--- src/rtl/ram_arbiter.sv ---
// ram_arbiter: round-robin arbiter granting a fetch port and a data port
// single-transaction access to a combinational-read RAM.
`ifndef MEM_SIZE
`define MEM_SIZE 4096
`endif
`ifndef RAM_NOP
`define RAM_NOP 2'd0
`endif
`ifndef RAM_READ
`define RAM_READ 2'd1
`endif
`ifndef RAM_WRITE
`define RAM_WRITE 2'd2
`endif
module ram_arbiter #(
  parameter int MEM_SIZE = `MEM_SIZE
) (
  input  logic        i_clk,
  input  logic        i_rst_n,
  input  logic        i_if_req,
  input  logic [31:0] i_if_addr,
  output logic        o_if_gnt,
  output logic        o_if_rvalid,
  output logic [31:0] o_if_rdata,
  output logic        o_if_err,
  input  logic        i_if_rready,
  input  logic        i_d_req,
  input  logic        i_d_we,
  input  logic [31:0] i_d_addr,
  input  logic [31:0] i_d_wdata,
  output logic        o_d_gnt,
  output logic        o_d_rvalid,
  output logic [31:0] o_d_rdata,
  output logic        o_d_err,
  input  logic        i_d_rready,
  output logic [1:0]  o_ram_do,
  output logic [31:0] o_ram_addr,
  output logic [31:0] o_ram_val,
  input  logic [31:0] i_ram_val,
  output logic        o_busy
);
  typedef enum logic [1:0] {IDLE, ACCESS, RESP} state_t;
  localparam logic [31:0] MAX_ADDR = 32'(MEM_SIZE - 4);
  state_t      state, nxt;
  logic        rr_d, port_d, we_q, err_q, any_gnt, bad, rready_sel;
  logic [31:0] addr_q, wdata_q, rdata_q, sel_addr;
  // rr_d set means the data port wins the next contended cycle
  assign o_if_gnt   = i_rst_n && state == IDLE && i_if_req && (!i_d_req || !rr_d);
  assign o_d_gnt    = i_rst_n && state == IDLE && i_d_req && (!i_if_req || rr_d);
  assign any_gnt    = o_if_gnt || o_d_gnt;
  assign sel_addr   = o_d_gnt ? i_d_addr : i_if_addr;
  assign bad        = sel_addr[1:0] != 2'b00 || sel_addr > MAX_ADDR;
  assign rready_sel = port_d ? i_d_rready : i_if_rready;
  assign o_busy      = state != IDLE;
  assign o_if_rvalid = state == RESP && !port_d;
  assign o_d_rvalid  = state == RESP && port_d;
  assign o_if_rdata  = o_if_rvalid ? rdata_q : '0;
  assign o_d_rdata   = o_d_rvalid ? rdata_q : '0;
  assign o_if_err    = o_if_rvalid && err_q;
  assign o_d_err     = o_d_rvalid && err_q;
  assign o_ram_do    = (i_rst_n && state == ACCESS && !err_q) ? (we_q ? `RAM_WRITE : `RAM_READ) : `RAM_NOP;
  assign o_ram_addr  = addr_q;
  assign o_ram_val   = wdata_q;
  always_comb begin
    nxt = state;
    nxt = state == IDLE ? (any_gnt ? ACCESS : IDLE) :
          state == ACCESS ? RESP :
          state == RESP ? (rready_sel ? IDLE : RESP) : IDLE;
  end
  always_ff @(posedge i_clk)
    if (!i_rst_n) state <= IDLE;
    else state <= nxt;
  always_ff @(posedge i_clk)
    if (!i_rst_n) begin
      rr_d    <= 1'b1;
      port_d  <= 1'b0;
      we_q    <= 1'b0;
      err_q   <= 1'b0;
      addr_q  <= '0;
      wdata_q <= '0;
      rdata_q <= '0;
    end else begin
      if (any_gnt) begin
        rr_d    <= o_if_gnt;
        port_d  <= o_d_gnt;
        we_q    <= o_d_gnt && i_d_we;
        err_q   <= bad;
        addr_q  <= sel_addr;
        wdata_q <= o_d_gnt ? i_d_wdata : '0;
      end
      if (state == ACCESS) rdata_q <= (err_q || we_q) ? '0 : i_ram_val;
    end
endmodule

--- config.mk ---
export PLATFORM = asap7
export DESIGN_NAME = ram_arbiter
export DESIGN_NICKNAME = d
export VERILOG_FILES = /design/src/rtl/ram_arbiter.sv
export SDC_FILE = /design/constraint.sdc
export NUM_CORES = 1
export LEC_CHECK = 0
export ABC_AREA = 1
export BUFFER_PORTS_ARGS = -buffer_cell BUFx2_ASAP7_75t_R
export CAP_MARGIN = 0
export CORE_MARGIN = 2
export CORE_UTILIZATION = 31
export CORNER = BC
export DETAILED_ROUTE_END_ITERATION = 8
export PLACE_DENSITY = 0.69
export RECOVER_POWER = 100
export SLEW_MARGIN = 20
export SYNTH_ARGS = -nofsm -noshare
export SYNTH_HDL_FRONTEND = slang
export SYNTH_SLANG_ARGS = --single-unit
--- constraint.sdc ---
# times in ps, capacitances in fF
create_clock -name i_clk -period 480 [get_ports i_clk]
set_clock_uncertainty 20 [all_clocks]
set_input_delay 72 -clock i_clk [delete_from_list [all_inputs] [get_ports i_clk]]
set_output_delay 72 -clock i_clk [all_outputs]
set_load 1 [all_outputs]
Yosys cells after proc, flatten, opt, wreduce, memory -nomap -nowiden
Index checks and enable logic that the tools add are counted.
{ "totals": {"elab_cells": 49, "inputBits": 135, "out_inout_bits": 137, "ff_bits": 102} }
{ "op_classes": {"magnitude_cmp": 1, "reduce_logical": 25, "n_eq_ne": 2, "muxes": 13} }
{ "op_table": {"columns": ["op", "count"], "rows": [
  ["$mux 32", 5],
  ["$gt 32x12->1 const B", 1],
  ["$logic_and 1x1->1", 12],
  ["$mux 2", 6],
  ["$logic_not 1->1", 5],
  ["$logic_or 1x1->1", 5],
  ["$reduce_bool 2->1", 2],
  ["$eq 2x1->1 const B", 1],
  ["$eq 2x2->1 const B", 1],
  ["$logic_not 2->1", 1],
  ["$mux 1", 2]
]} }

Depth between registers and ports, before layout
Gate-level depths: netlist of run 1.
{ "depth": {"ltp_word": 7, "ltp_mapped": 11, "depth_no_buf": 10} }

Worst setup path before layout of run 1
No wires, ideal clock.
{ "synth_path": {"kind": "input port to output port", "start": "input port i_rst_n", "end": "output port o_if_gnt", "cell_stages": 6, "path_slack_ps": 221.9, "required_time_ps": 388.0, "t_arrival_ps": 166.1, "n_path_buf": 2, "path_cell_list": "BUFx4f -> INVx2 -> NOR2x2 -> NAND2x1 -> INVx1 -> BUFx2"} }
{ "synth_between": {"elab_chain_len": 3} }
{ "synth_lines": {"columns": ["item", "line", "rtl"], "rows": [
  ["start: declaration", "19", "input logic i_rst_n,"],
  ["$logic_and 1x1->1 (3 in a row)", "48", "assign o_if_gnt = i_rst_n && state == IDLE && i_if_req && (!i_d_req || !rr_d);"],
  ["end: declaration", "22", "output logic o_if_gnt,"]
]} }
Every way passes these cells.

Worst setup path after layout of run 1
Same ends and word-level chain as after synthesis.

==> run_results.csv, run 1 <==
group,metric,value,unit
clock_network,cts_buffer_depth,2,
setup_path,endpoint_kind,"output pin",
routing,wl_m2,830,um
run_status,status,"finished clean",
routing,wire_per_inst,2.306,um
timing,maxSlewViolCount,0,
yosys,synth-warning-count,1,
floorplanning,die_x,19.46,um
placement,dp_slack,91.74,ps
timing,setup_tns,0,ps
global_routing,grtUsageTotal,6.900,%
clock_network,cts-root-buf,"BUFx4",
global_routing,gr-total-overflow,0,
routing,drt-initial-drc-count,127,
yosys,synthDistinctLibCells,25,
finish,fin_util,41.11,%
routing,drc,0,
power_and_ir_drop,power_density,8281,nW/um2
routing,via_count,6250,
timing,finalSetupViolCount,0,
placement,io_buffers,271,
finish,drive_gt1_share,47.10,%
power_and_ir_drop,p_leak,58.00,nW
routing,drtAntennaViolNets,0,
routing,drt_first_pass_iters,4,
hold_path,hold_path_class,"input pin to register",
timing,hold_viol,0,
power_and_ir_drop,power,0.7922,mW
finish,fill_cells,1215,
floorplanning,ioPinCount,272,
timing,relSlewSlack,40.17,%
yosys,syn_area_per_cell,0.1193,um2
placement,dp.cells,958,
setup_path,worstPathMaxFanout,40,
global_routing,grt_pass1_vias,5674,
yosys,ys_seq_area_share,40.16,%
run,max_cap_viol_count,0,
timing,grt_setup_unrepaired,"no",
finish,diodes,0,
routing,routed-wl-m3,874,um
clock_network,cts-resized-gates,0,
floorplanning,die_h,19.46,um
timing,post-route-min-period,415.4,ps
floorplanning,start_util,31.83,%
floorplanning,dieArea,378.6,um2
timing,fmax,2.408,GHz
finish,area_growth,29.15,%
routing,wl_m4,338,um
clock_network,cts_buffers,9,
finish,fin_cells,974,
routing,viasPerCell,6.417,
power_and_ir_drop,irDropWorstVdd,0.001669,V
placement,globalplace.congestion,0.5394,
clock_network,ctsHoldBuffers,0,
clock_network,clk_latency,49,ps
setup_path,crit_type,"input pin to output pin",
timing,timing.final.ws_setup,64.64,ps
clock_network,numClockSinks,102,
placement,dpl.hpwl,1752,um
yosys,syn_inst,621,
yosys,synthesis.area,74.07,um2
clock_network,cts_tree,"built",
floorplanning,core_area,232.7,um2
routing,routed_wl,2246,um
setup_path,startpoint_type,"input pin",
setup_path,cp.arrival,323,ps
setup_path,cp.required,388,ps
finish,nets,992,
clock_network,clk_pin_slew,23,ps
yosys,ys_ff_latch,102,
timing,worstMarginPinSlew,191.5,ps
global_routing,grt_first_pass_wirelength,3298,um
timing,finalCritPeriodShare,86.53,%
floorplanning,std_cell_rows,56,
clock_network,post-cts-setup-buffer-count,0,
global_routing,grt_max_degree,78,
yosys,synth_nets,756,
clock_network,htree_levels,3,
-- power by group --
group,internal (mW),switching (mW)
clock network,0.125,0.113
logic,0.0847,0.101
registers,0.357,0.0118
-- cell usage in the layout (no fill, tap or decap), drive strengths merged, types with 21 or more instances in the layout --
cell and instances:
AO21 25, AO32 65, AND2 68, BUF 290, AND3 36, INV 129, DFFHQN 102, NAND2 33
OAI21 29, NOR2 21, OA21 39
-- Yosys cell counts (all sizes together) --
| cell | count | share of area (%) |
|---|---|---|
| AND2 | 68 | 8.0 |
| AND3 | 36 | 4.3 |
| AND4 | 2 | 0.28 |
| AO21 | 25 | 3.0 |
| AO22 | 1 | 0.18 |
| AO32 | 65 | 10 |
| AOI21 | 14 | 2.2 |
| AOI211 | 1 | 0.24 |
| BUF | 51 | 5.7 |
| DFFHQN | 102 | 40 |
| INV | 127 | 7.5 |
| NAND2 | 33 | 4.1 |
| NAND3 | 5 | 1.3 |
| NOR2 | 21 | 2.6 |
| NOR3 | 1 | 0.22 |
| OA21 | 39 | 5.4 |
| OA211 | 1 | 0.16 |
| OAI21 | 29 | 4.6 |
-- cell families after synthesis --
group	after synthesis	share of synthesized area (%)
buf+inv	178	13.21
compound gates	175	25.91
simple gates	166	20.73
flops	102	40.16
-- path summary, 6_finish.rpt --
path                                      from             end  slack [ps]  cells after the start
worst max-delay path                   i_rst_n        o_if_gnt          65                      6
worst max register to register        state[0]           err_q         146                      9
worst min-delay path              i_ram_val[9]      rdata_q[9]          11                      2
worst min register to register  o_ram_addr[30]  o_ram_addr[30]          21                      1
-- critical path, stage by stage --
cell and delay, ps:
BUFx2 24, INVx1 50, NOR2x2 67, NAND2x1 41, INVx1 37, BUFx2 25
-- layout make-up --
type                            count  area [um2]  area share [%]
Clock buffer                       14       2.216           2.317
Sequential cell                   102       29.74           31.09
Inverter                          127       5.570           5.822
Timing Repair Buffer              276       20.15           21.06
Tap cell                          112       3.266           3.414
Clock inverter                      2      0.1750          0.1829
Multi-Input combinational cell    341       34.54           36.11
-- layer usage --
layer / share of wire (%) / up-vias / global-route usage [%]
M2: 37 / 3138 / 14.21
M1: - / 2513 / -
M5: 9.0 / 2 / 3.788
M4: 15 / 157 / 5.364
M6: 0 / 0 / 0
M3: 39 / 440 / 11.15
M7: 0 / - / 0
-- metrics by stage --
step                      hold WS (ps)  instance area, um2
after floorplan                  19.14               74.07
after global placement           21.61               93.33
after detailed placement         21.43               93.33
after CTS                        8.827               95.72
after global routing             7.212               95.66
final                            11.08               95.66
-- sequential cells by signal, indices dropped and copies added (netlist names) --
register and cells:
port_d 1, o_ram_addr 32, state 2, we_q 1, err_q 1, rdata_q 32
o_ram_val 32, rr_d 1
No activity file was read; power rests on OpenSTA's default activity.
==> inputs of run 2 (changes only) <==
--- a/constraint.sdc
+++ b/constraint.sdc
@@ -3,4 +3,4 @@
 set_clock_uncertainty 20 [all_clocks]
 set_input_delay 72 -clock i_clk [delete_from_list [all_inputs] [get_ports i_clk]]
 set_output_delay 72 -clock i_clk [all_outputs]
-set_load 1 [all_outputs]
+set_load 10 [all_outputs]
==> run 2 against run 1 <==
Count of clock-buffer cells in the layout fell by 2. Maximum frequency rose by 6.9%. Largest cell class unchanged. Combinational power rose by 32%.
==> run_results.csv, run 2 (synthesized netlist as in run 1, its figures left out) <==
group,metric,value,unit
power_and_ir_drop,p_int,0.5131,mW
setup_path,worstPathMaxFanout,56,
hold_path,min_from,"i_ram_val[8]",
routing,wire_per_inst,2.279,um
timing,grt_setup_unrepaired,"no",
power_and_ir_drop,switching_share,35.08,%
finish,multi_input_area,34.54,um2
clock_network,cts_buffer_depth,2,
finish,diodes,0,
setup_path,crit_slowest_cell,"INVx1",
floorplanning,core_area,232.7,um2
clock_network,clk_pin_slew,23,ps
hold_path,min_to,"rdata_q[8]",
floorplanning,die_h,19.46,um
power_and_ir_drop,p_seq_share,46.6,%
setup_path,r2r-end,"o_ram_val[5]",
clock_network,htree_levels,3,
finish,stdcell_area,94.97,um2
timing,fmax,2.573,GHz
finish,fill_cells,1225,
finish,register_area,29.74,um2
floorplanning,ioPinCount,272,
setup_path,crit_type,"input pin to register",
placement,dp_slack,118.8,ps
floorplanning,start_util,31.83,%
timing,whs,11.22,ps
power_and_ir_drop,power,0.7904,mW
power_and_ir_drop,irDropWorstVdd,0.001635,V
clock_network,clk_latency,50,ps
global_routing,grt_pass1_vias,5620,
timing,finalCritPeriodShare,80.98,%
timing,maxSlewViolCount,0,
timing,relSlewSlack,15.27,%
timing,post-route-min-period,388.7,ps
global_routing,grtUsageTotal,6.828,%
finish,final_common_cell,"BUFx2",
setup_path,r2r_cells,7,
floorplanning,std_cell_rows,56,
clock_network,ctsHoldBuffers,0,
power_and_ir_drop,p_clk_share,22.4,%
timing,finalSetupViolCount,0,
power_and_ir_drop,power.switching,0.2773,mW
setup_path,timing.critical_path.slowest_cell_delay,95,ps
routing,drt_first_pass_iters,4,
timing,setup_tns,0,ps
clock_network,post-cts-setup-buffer-count,0,
clock_network,cts-resized-gates,0,
routing,routed_wl,2222,um
global_routing,grt_first_pass_wirelength,3290,um
power_and_ir_drop,p_leak,57.19,nW
global_routing,gr-total-overflow,0,
routing,via_count,6214,
hold_path,hold_path_class,"input pin to register",
finish,layout_common_cells,"BUFx2, INVx1, DFFHQNx1",
setup_path,reg2reg_slack,144,ps
routing,drt-initial-drc-count,161,
run_status,status,"finished clean",
setup_path,startpoint_type,"input pin",
power_and_ir_drop,power_density,8323,nW/um2
setup_path,cp.required,500,ps
clock_network,numClockSinks,102,
setup_path,cp_common_cell,"INVx1",
routing,wl_m2,784,um
routing,wl_m4,349,um
timing,worstMarginPinSlew,271.1,ps
setup_path,path_cells,"BUFx2 > INVx1 > NOR2x2 > NAND2x1 > NAND2x2 > INVx1 > AO32x1 > AND2x2",
timing,hold_viol,0,
global_routing,grt_max_degree,64,
timing,timing.final.ws_setup,91.30,ps
power_and_ir_drop,combPwrFrac,31.0,%
run,max_cap_viol_count,0,
placement,place_area,93.50,um2
clock_network,cts_buffers,9,
setup_path,timing.rr.start,"rr_d",
floorplanning,die_x,19.46,um
finish,nets,994,
clock_network,cts_tree,"built",
routing,viasPerCell,6.373,
placement,dpl.hpwl,1738,um
routing,drc,0,
placement,globalplace.congestion,0.5436,
hold_path,hold_path_depth,2,
setup_path,endpoint_kind,"register",
finish,area_growth,28.23,%
floorplanning,dieArea,378.6,um2
routing,drtAntennaViolNets,0,
placement,io_buffers,271,
finish,drive_gt1_share,47.05,%
clock_network,cts-root-buf,"BUFx4",
setup_path,cp.arrival,408,ps
routing,routed-wl-m3,880,um
## run 2: worst max path at each step
stage / start / to / slack, ps / cells after the start
CTS: state[1] / o_if_rdata[28] / 113 / 4
global placement: i_rst_n / o_if_gnt / 118 / 6
global route: i_rst_n / o_ram_val[10] / 78 / 8
finish: i_rst_n / o_ram_val[5] / 91 / 8
floorplan: i_rst_n / o_if_gnt / 210 / 6
detailed placement: i_rst_n / o_if_gnt / 119 / 6
## run 2: area by class of cell
| cell class | instances | share of cell area (%) |
|---|---|---|
| clock inverters | 3 | 0.2303 |
| inverters | 127 | 5.849 |
| flip-flops and latches | 102 | 31.32 |
| multi-input cells | 341 | 36.37 |
| repair buffers | 278 | 21.38 |
| clock buffers | 12 | 1.412 |
| well taps | 112 | 3.439 |
## run 2: per-layer routing
layer	vias to the layer above	GRT usage (%)	part of all wire (%)
M1	2516	-	-
M2	3100	13.21	35
M3	441	11.33	40
M4	155	5.516	16
M5	2	4.111	9.3
M6	0	0	0
M7	-	0	0
## run 2: power by group through the flow
stage / clock [mW] / sequential (mW) / combinational, mW
final: 0.177 / 0.368 / 0.245
after global routing: 0.191 / 0.370 / 0.256
after CTS: 0.182 / 0.369 / 0.247
after detailed placement: 0 / 0.381 / 0.246
after global placement: 0 / 0.381 / 0.246
after floorplan: 0 / 0.379 / 0.198
## run 2: critical path: cells and delay by family
family	cells	cell delay [ps]
compound gates	1	35
buf+inv	3	189
simple gates	4	74
## run 2: metrics by stage
stage               cells  utilization (%)
finish                975            40.81
floorplan             621                -
global route          975            40.81
detailed placement    960            40.18
CTS                   975            40.85
global placement      960            40.18
==> inputs of run 3 (changes only) <==
==> constraint.sdc (replaced) <==
# times in ps, capacitances in fF
create_clock -name i_clk -period 385 [get_ports i_clk]
set_clock_uncertainty 20 [all_clocks]
set_input_delay 57.75 -clock i_clk [delete_from_list [all_inputs] [get_ports i_clk]]
set_output_delay 57.75 -clock i_clk [all_outputs]
set_load 10 [all_outputs]
==> run 3 against run 2 <==
Critical path depth down 4. Clock power grew 30%. Worst hold slack lost 7.8 ps. Global-route usage grew 0.065 points. Core utilization increased by 1.1 points. Count of clock-buffer cells in the layout is 1 lower. Cell count is 3.2% higher. Power increased by 27%. Setup slack got worse by 57 ps.
==> run_results.csv, run 3 (synthesized netlist as in run 1, its figures left out) <==
group,metric,value,unit
clock_network,htree_levels,3,
timing,whs,3.395,ps
placement,io_buffers,271,
finish,stdcell_area,97.42,um2
placement,dpl.hpwl,1734,um
setup_path,cp.arrival,272,ps
placement,globalplace.congestion,0.5397,
global_routing,use_m3,11.65,%
clock_network,numClockSinks,102,
finish,area_growth,31.54,%
timing,maxSlewViolCount,0,
power_and_ir_drop,power_density,10290,nW/um2
floorplanning,core_area,232.7,um2
timing,hold_viol,0,
routing,routed_wl,2239,um
finish,diodes,0,
finish,fin_util,41.87,%
setup_path,cp.required,307,ps
clock_network,cts_buffer_depth,2,
clock_network,clk_latency,50,ps
setup_path,crit_slowest_cell,"AND3x1",
hold_path,hold_path_class,"input pin to register",
setup_path,worstPathMaxFanout,35,
routing,via_count,6314,
routing,drc,0,
clock_network,post-cts-setup-buffer-count,0,
timing,finalSetupViolCount,0,
clock_network,cts-root-buf,"BUFx4",
global_routing,gr-usage-m4,5.018,%
floorplanning,std_cell_rows,56,
power_and_ir_drop,power,1.003,mW
timing,setup_tns,0,ps
global_routing,grt_first_pass_wirelength,3341,um
placement,place_area,93.50,um2
timing,relSlewSlack,20.45,%
routing,drt-initial-drc-count,77,
finish,nets,1026,
run,max_cap_viol_count,0,
global_routing,gr-total-overflow,0,
power_and_ir_drop,p_leak,58.77,nW
floorplanning,dieArea,378.6,um2
clock_network,cts_buffers,9,
global_routing,use_m2,13.90,%
setup_path,path_buf_inv,2,
clock_network,cts_tree,"built",
finish,fin_cells,1006,
global_routing,grt_pass1_vias,5817,
routing,wire_per_inst,2.226,um
routing,viasPerCell,6.276,
setup_path,startpoint_type,"register",
placement,dp_slack,49.06,ps
floorplanning,start_util,31.83,%
setup_path,timing.critical_path.slowest_cell_delay,82,ps
setup_path,endpoint_kind,"output pin",
setup_path,crit_type,"register to output pin",
routing,drtAntennaViolNets,0,
timing,post-route-min-period,350.2,ps
power_and_ir_drop,p_clk_share,23.0,%
power_and_ir_drop,switching_share,34.61,%
setup_path,reg2reg_slack,102,ps
timing,finalCritPeriodShare,90.97,%
global_routing,busiest_layer,"M2",
timing,fmax,2.855,GHz
finish,final_common_cell,"BUFx2",
timing,grt_setup_unrepaired,"no",
finish,layout_common_cells,"BUFx2, INVx1, DFFHQNx1",
placement,dp.cells,960,
power_and_ir_drop,p_int,0.6555,mW
floorplanning,die_h,19.46,um
floorplanning,ioPinCount,272,
floorplanning,die_x,19.46,um
routing,drt_first_pass_iters,4,
global_routing,grt_max_degree,71,
power_and_ir_drop,power.switching,0.3470,mW
setup_path,path_cells,"INVx1 > AND3x1 > AND2x2 > BUFx2",
clock_network,clk_pin_slew,23,ps
run_status,status,"finished clean",
power_and_ir_drop,combPwrFrac,31.2,%
finish,drive_gt1_share,48.99,%
power_and_ir_drop,p_seq_share,45.8,%
global_routing,grtUsageTotal,6.893,%
setup_path,path_delay_family,"simple AND/OR/NAND/NOR gates",
timing,worstMarginPinSlew,254.5,ps
power_and_ir_drop,irDropWorstVdd,0.002019,V
timing,timing.final.ws_setup,34.78,ps
[run 3: cell count changes in the layout (fill, tap and decap cells not counted), sizes merged]
cell / change
BUF: +31
[run 3: power by group through the flow]
| stage | sequential (mW) | clock (mW) | combinational (mW) |
|---|---|---|---|
| 2_1_floorplan | 0.473 | 0 | 0.247 |
| 3_3_place_gp | 0.476 | 0 | 0.306 |
| 3_5_place_dp | 0.476 | 0 | 0.307 |
| 4_1_cts | 0.460 | 0.238 | 0.316 |
| 5_1_grt | 0.461 | 0.248 | 0.327 |
| 6_report | 0.459 | 0.230 | 0.313 |
[run 3: worst register-to-register path: stages (launching register included)]
cell and delay [ps]:
DFFHQNx1 61, NAND3x2 47, NOR2x1 64, NAND2x1 24, NAND2x1 12, NAND2x1 11, NOR2x1 10, NAND2x1 10
NOR2x1 9, AOI21x1 9
[run 3: path summary, 6_finish.rpt]
path	start	to	cells after the start
hold / removal	i_d_addr[21]	o_ram_addr[21]	3
setup reg to reg	state[0]	err_q	9
hold reg to reg	o_ram_addr[30]	o_ram_addr[30]	1
setup / recovery	state[1]	o_if_rdata[22]	4
[run 3: routing by layer]
metal / routed length, um / up-vias
M7: 0 / -
M6: 0 / 0
M5: 189 / 2
M4: 341 / 160
M3: 908 / 452
M2: 800 / 3121
M1: - / 2579
[run 3: area by class of cell]
cell class / instances / area, um2
sequential: 102 / 29.74
fill: 1230 / 135.3
tap: 112 / 3.266
inverter: 127 / 5.570
timing repair buffer: 310 / 22.66
multi-input combinational: 341 / 34.54
clock buffer: 11 / 1.429
clock inverter: 3 / 0.2187
[run 3: repair_timing]
action,CTS,global route
resized for setup,0,0
hold buffers,32,0
endpoints found under the hold margin,32,0
setup endpoints to repair,0,0
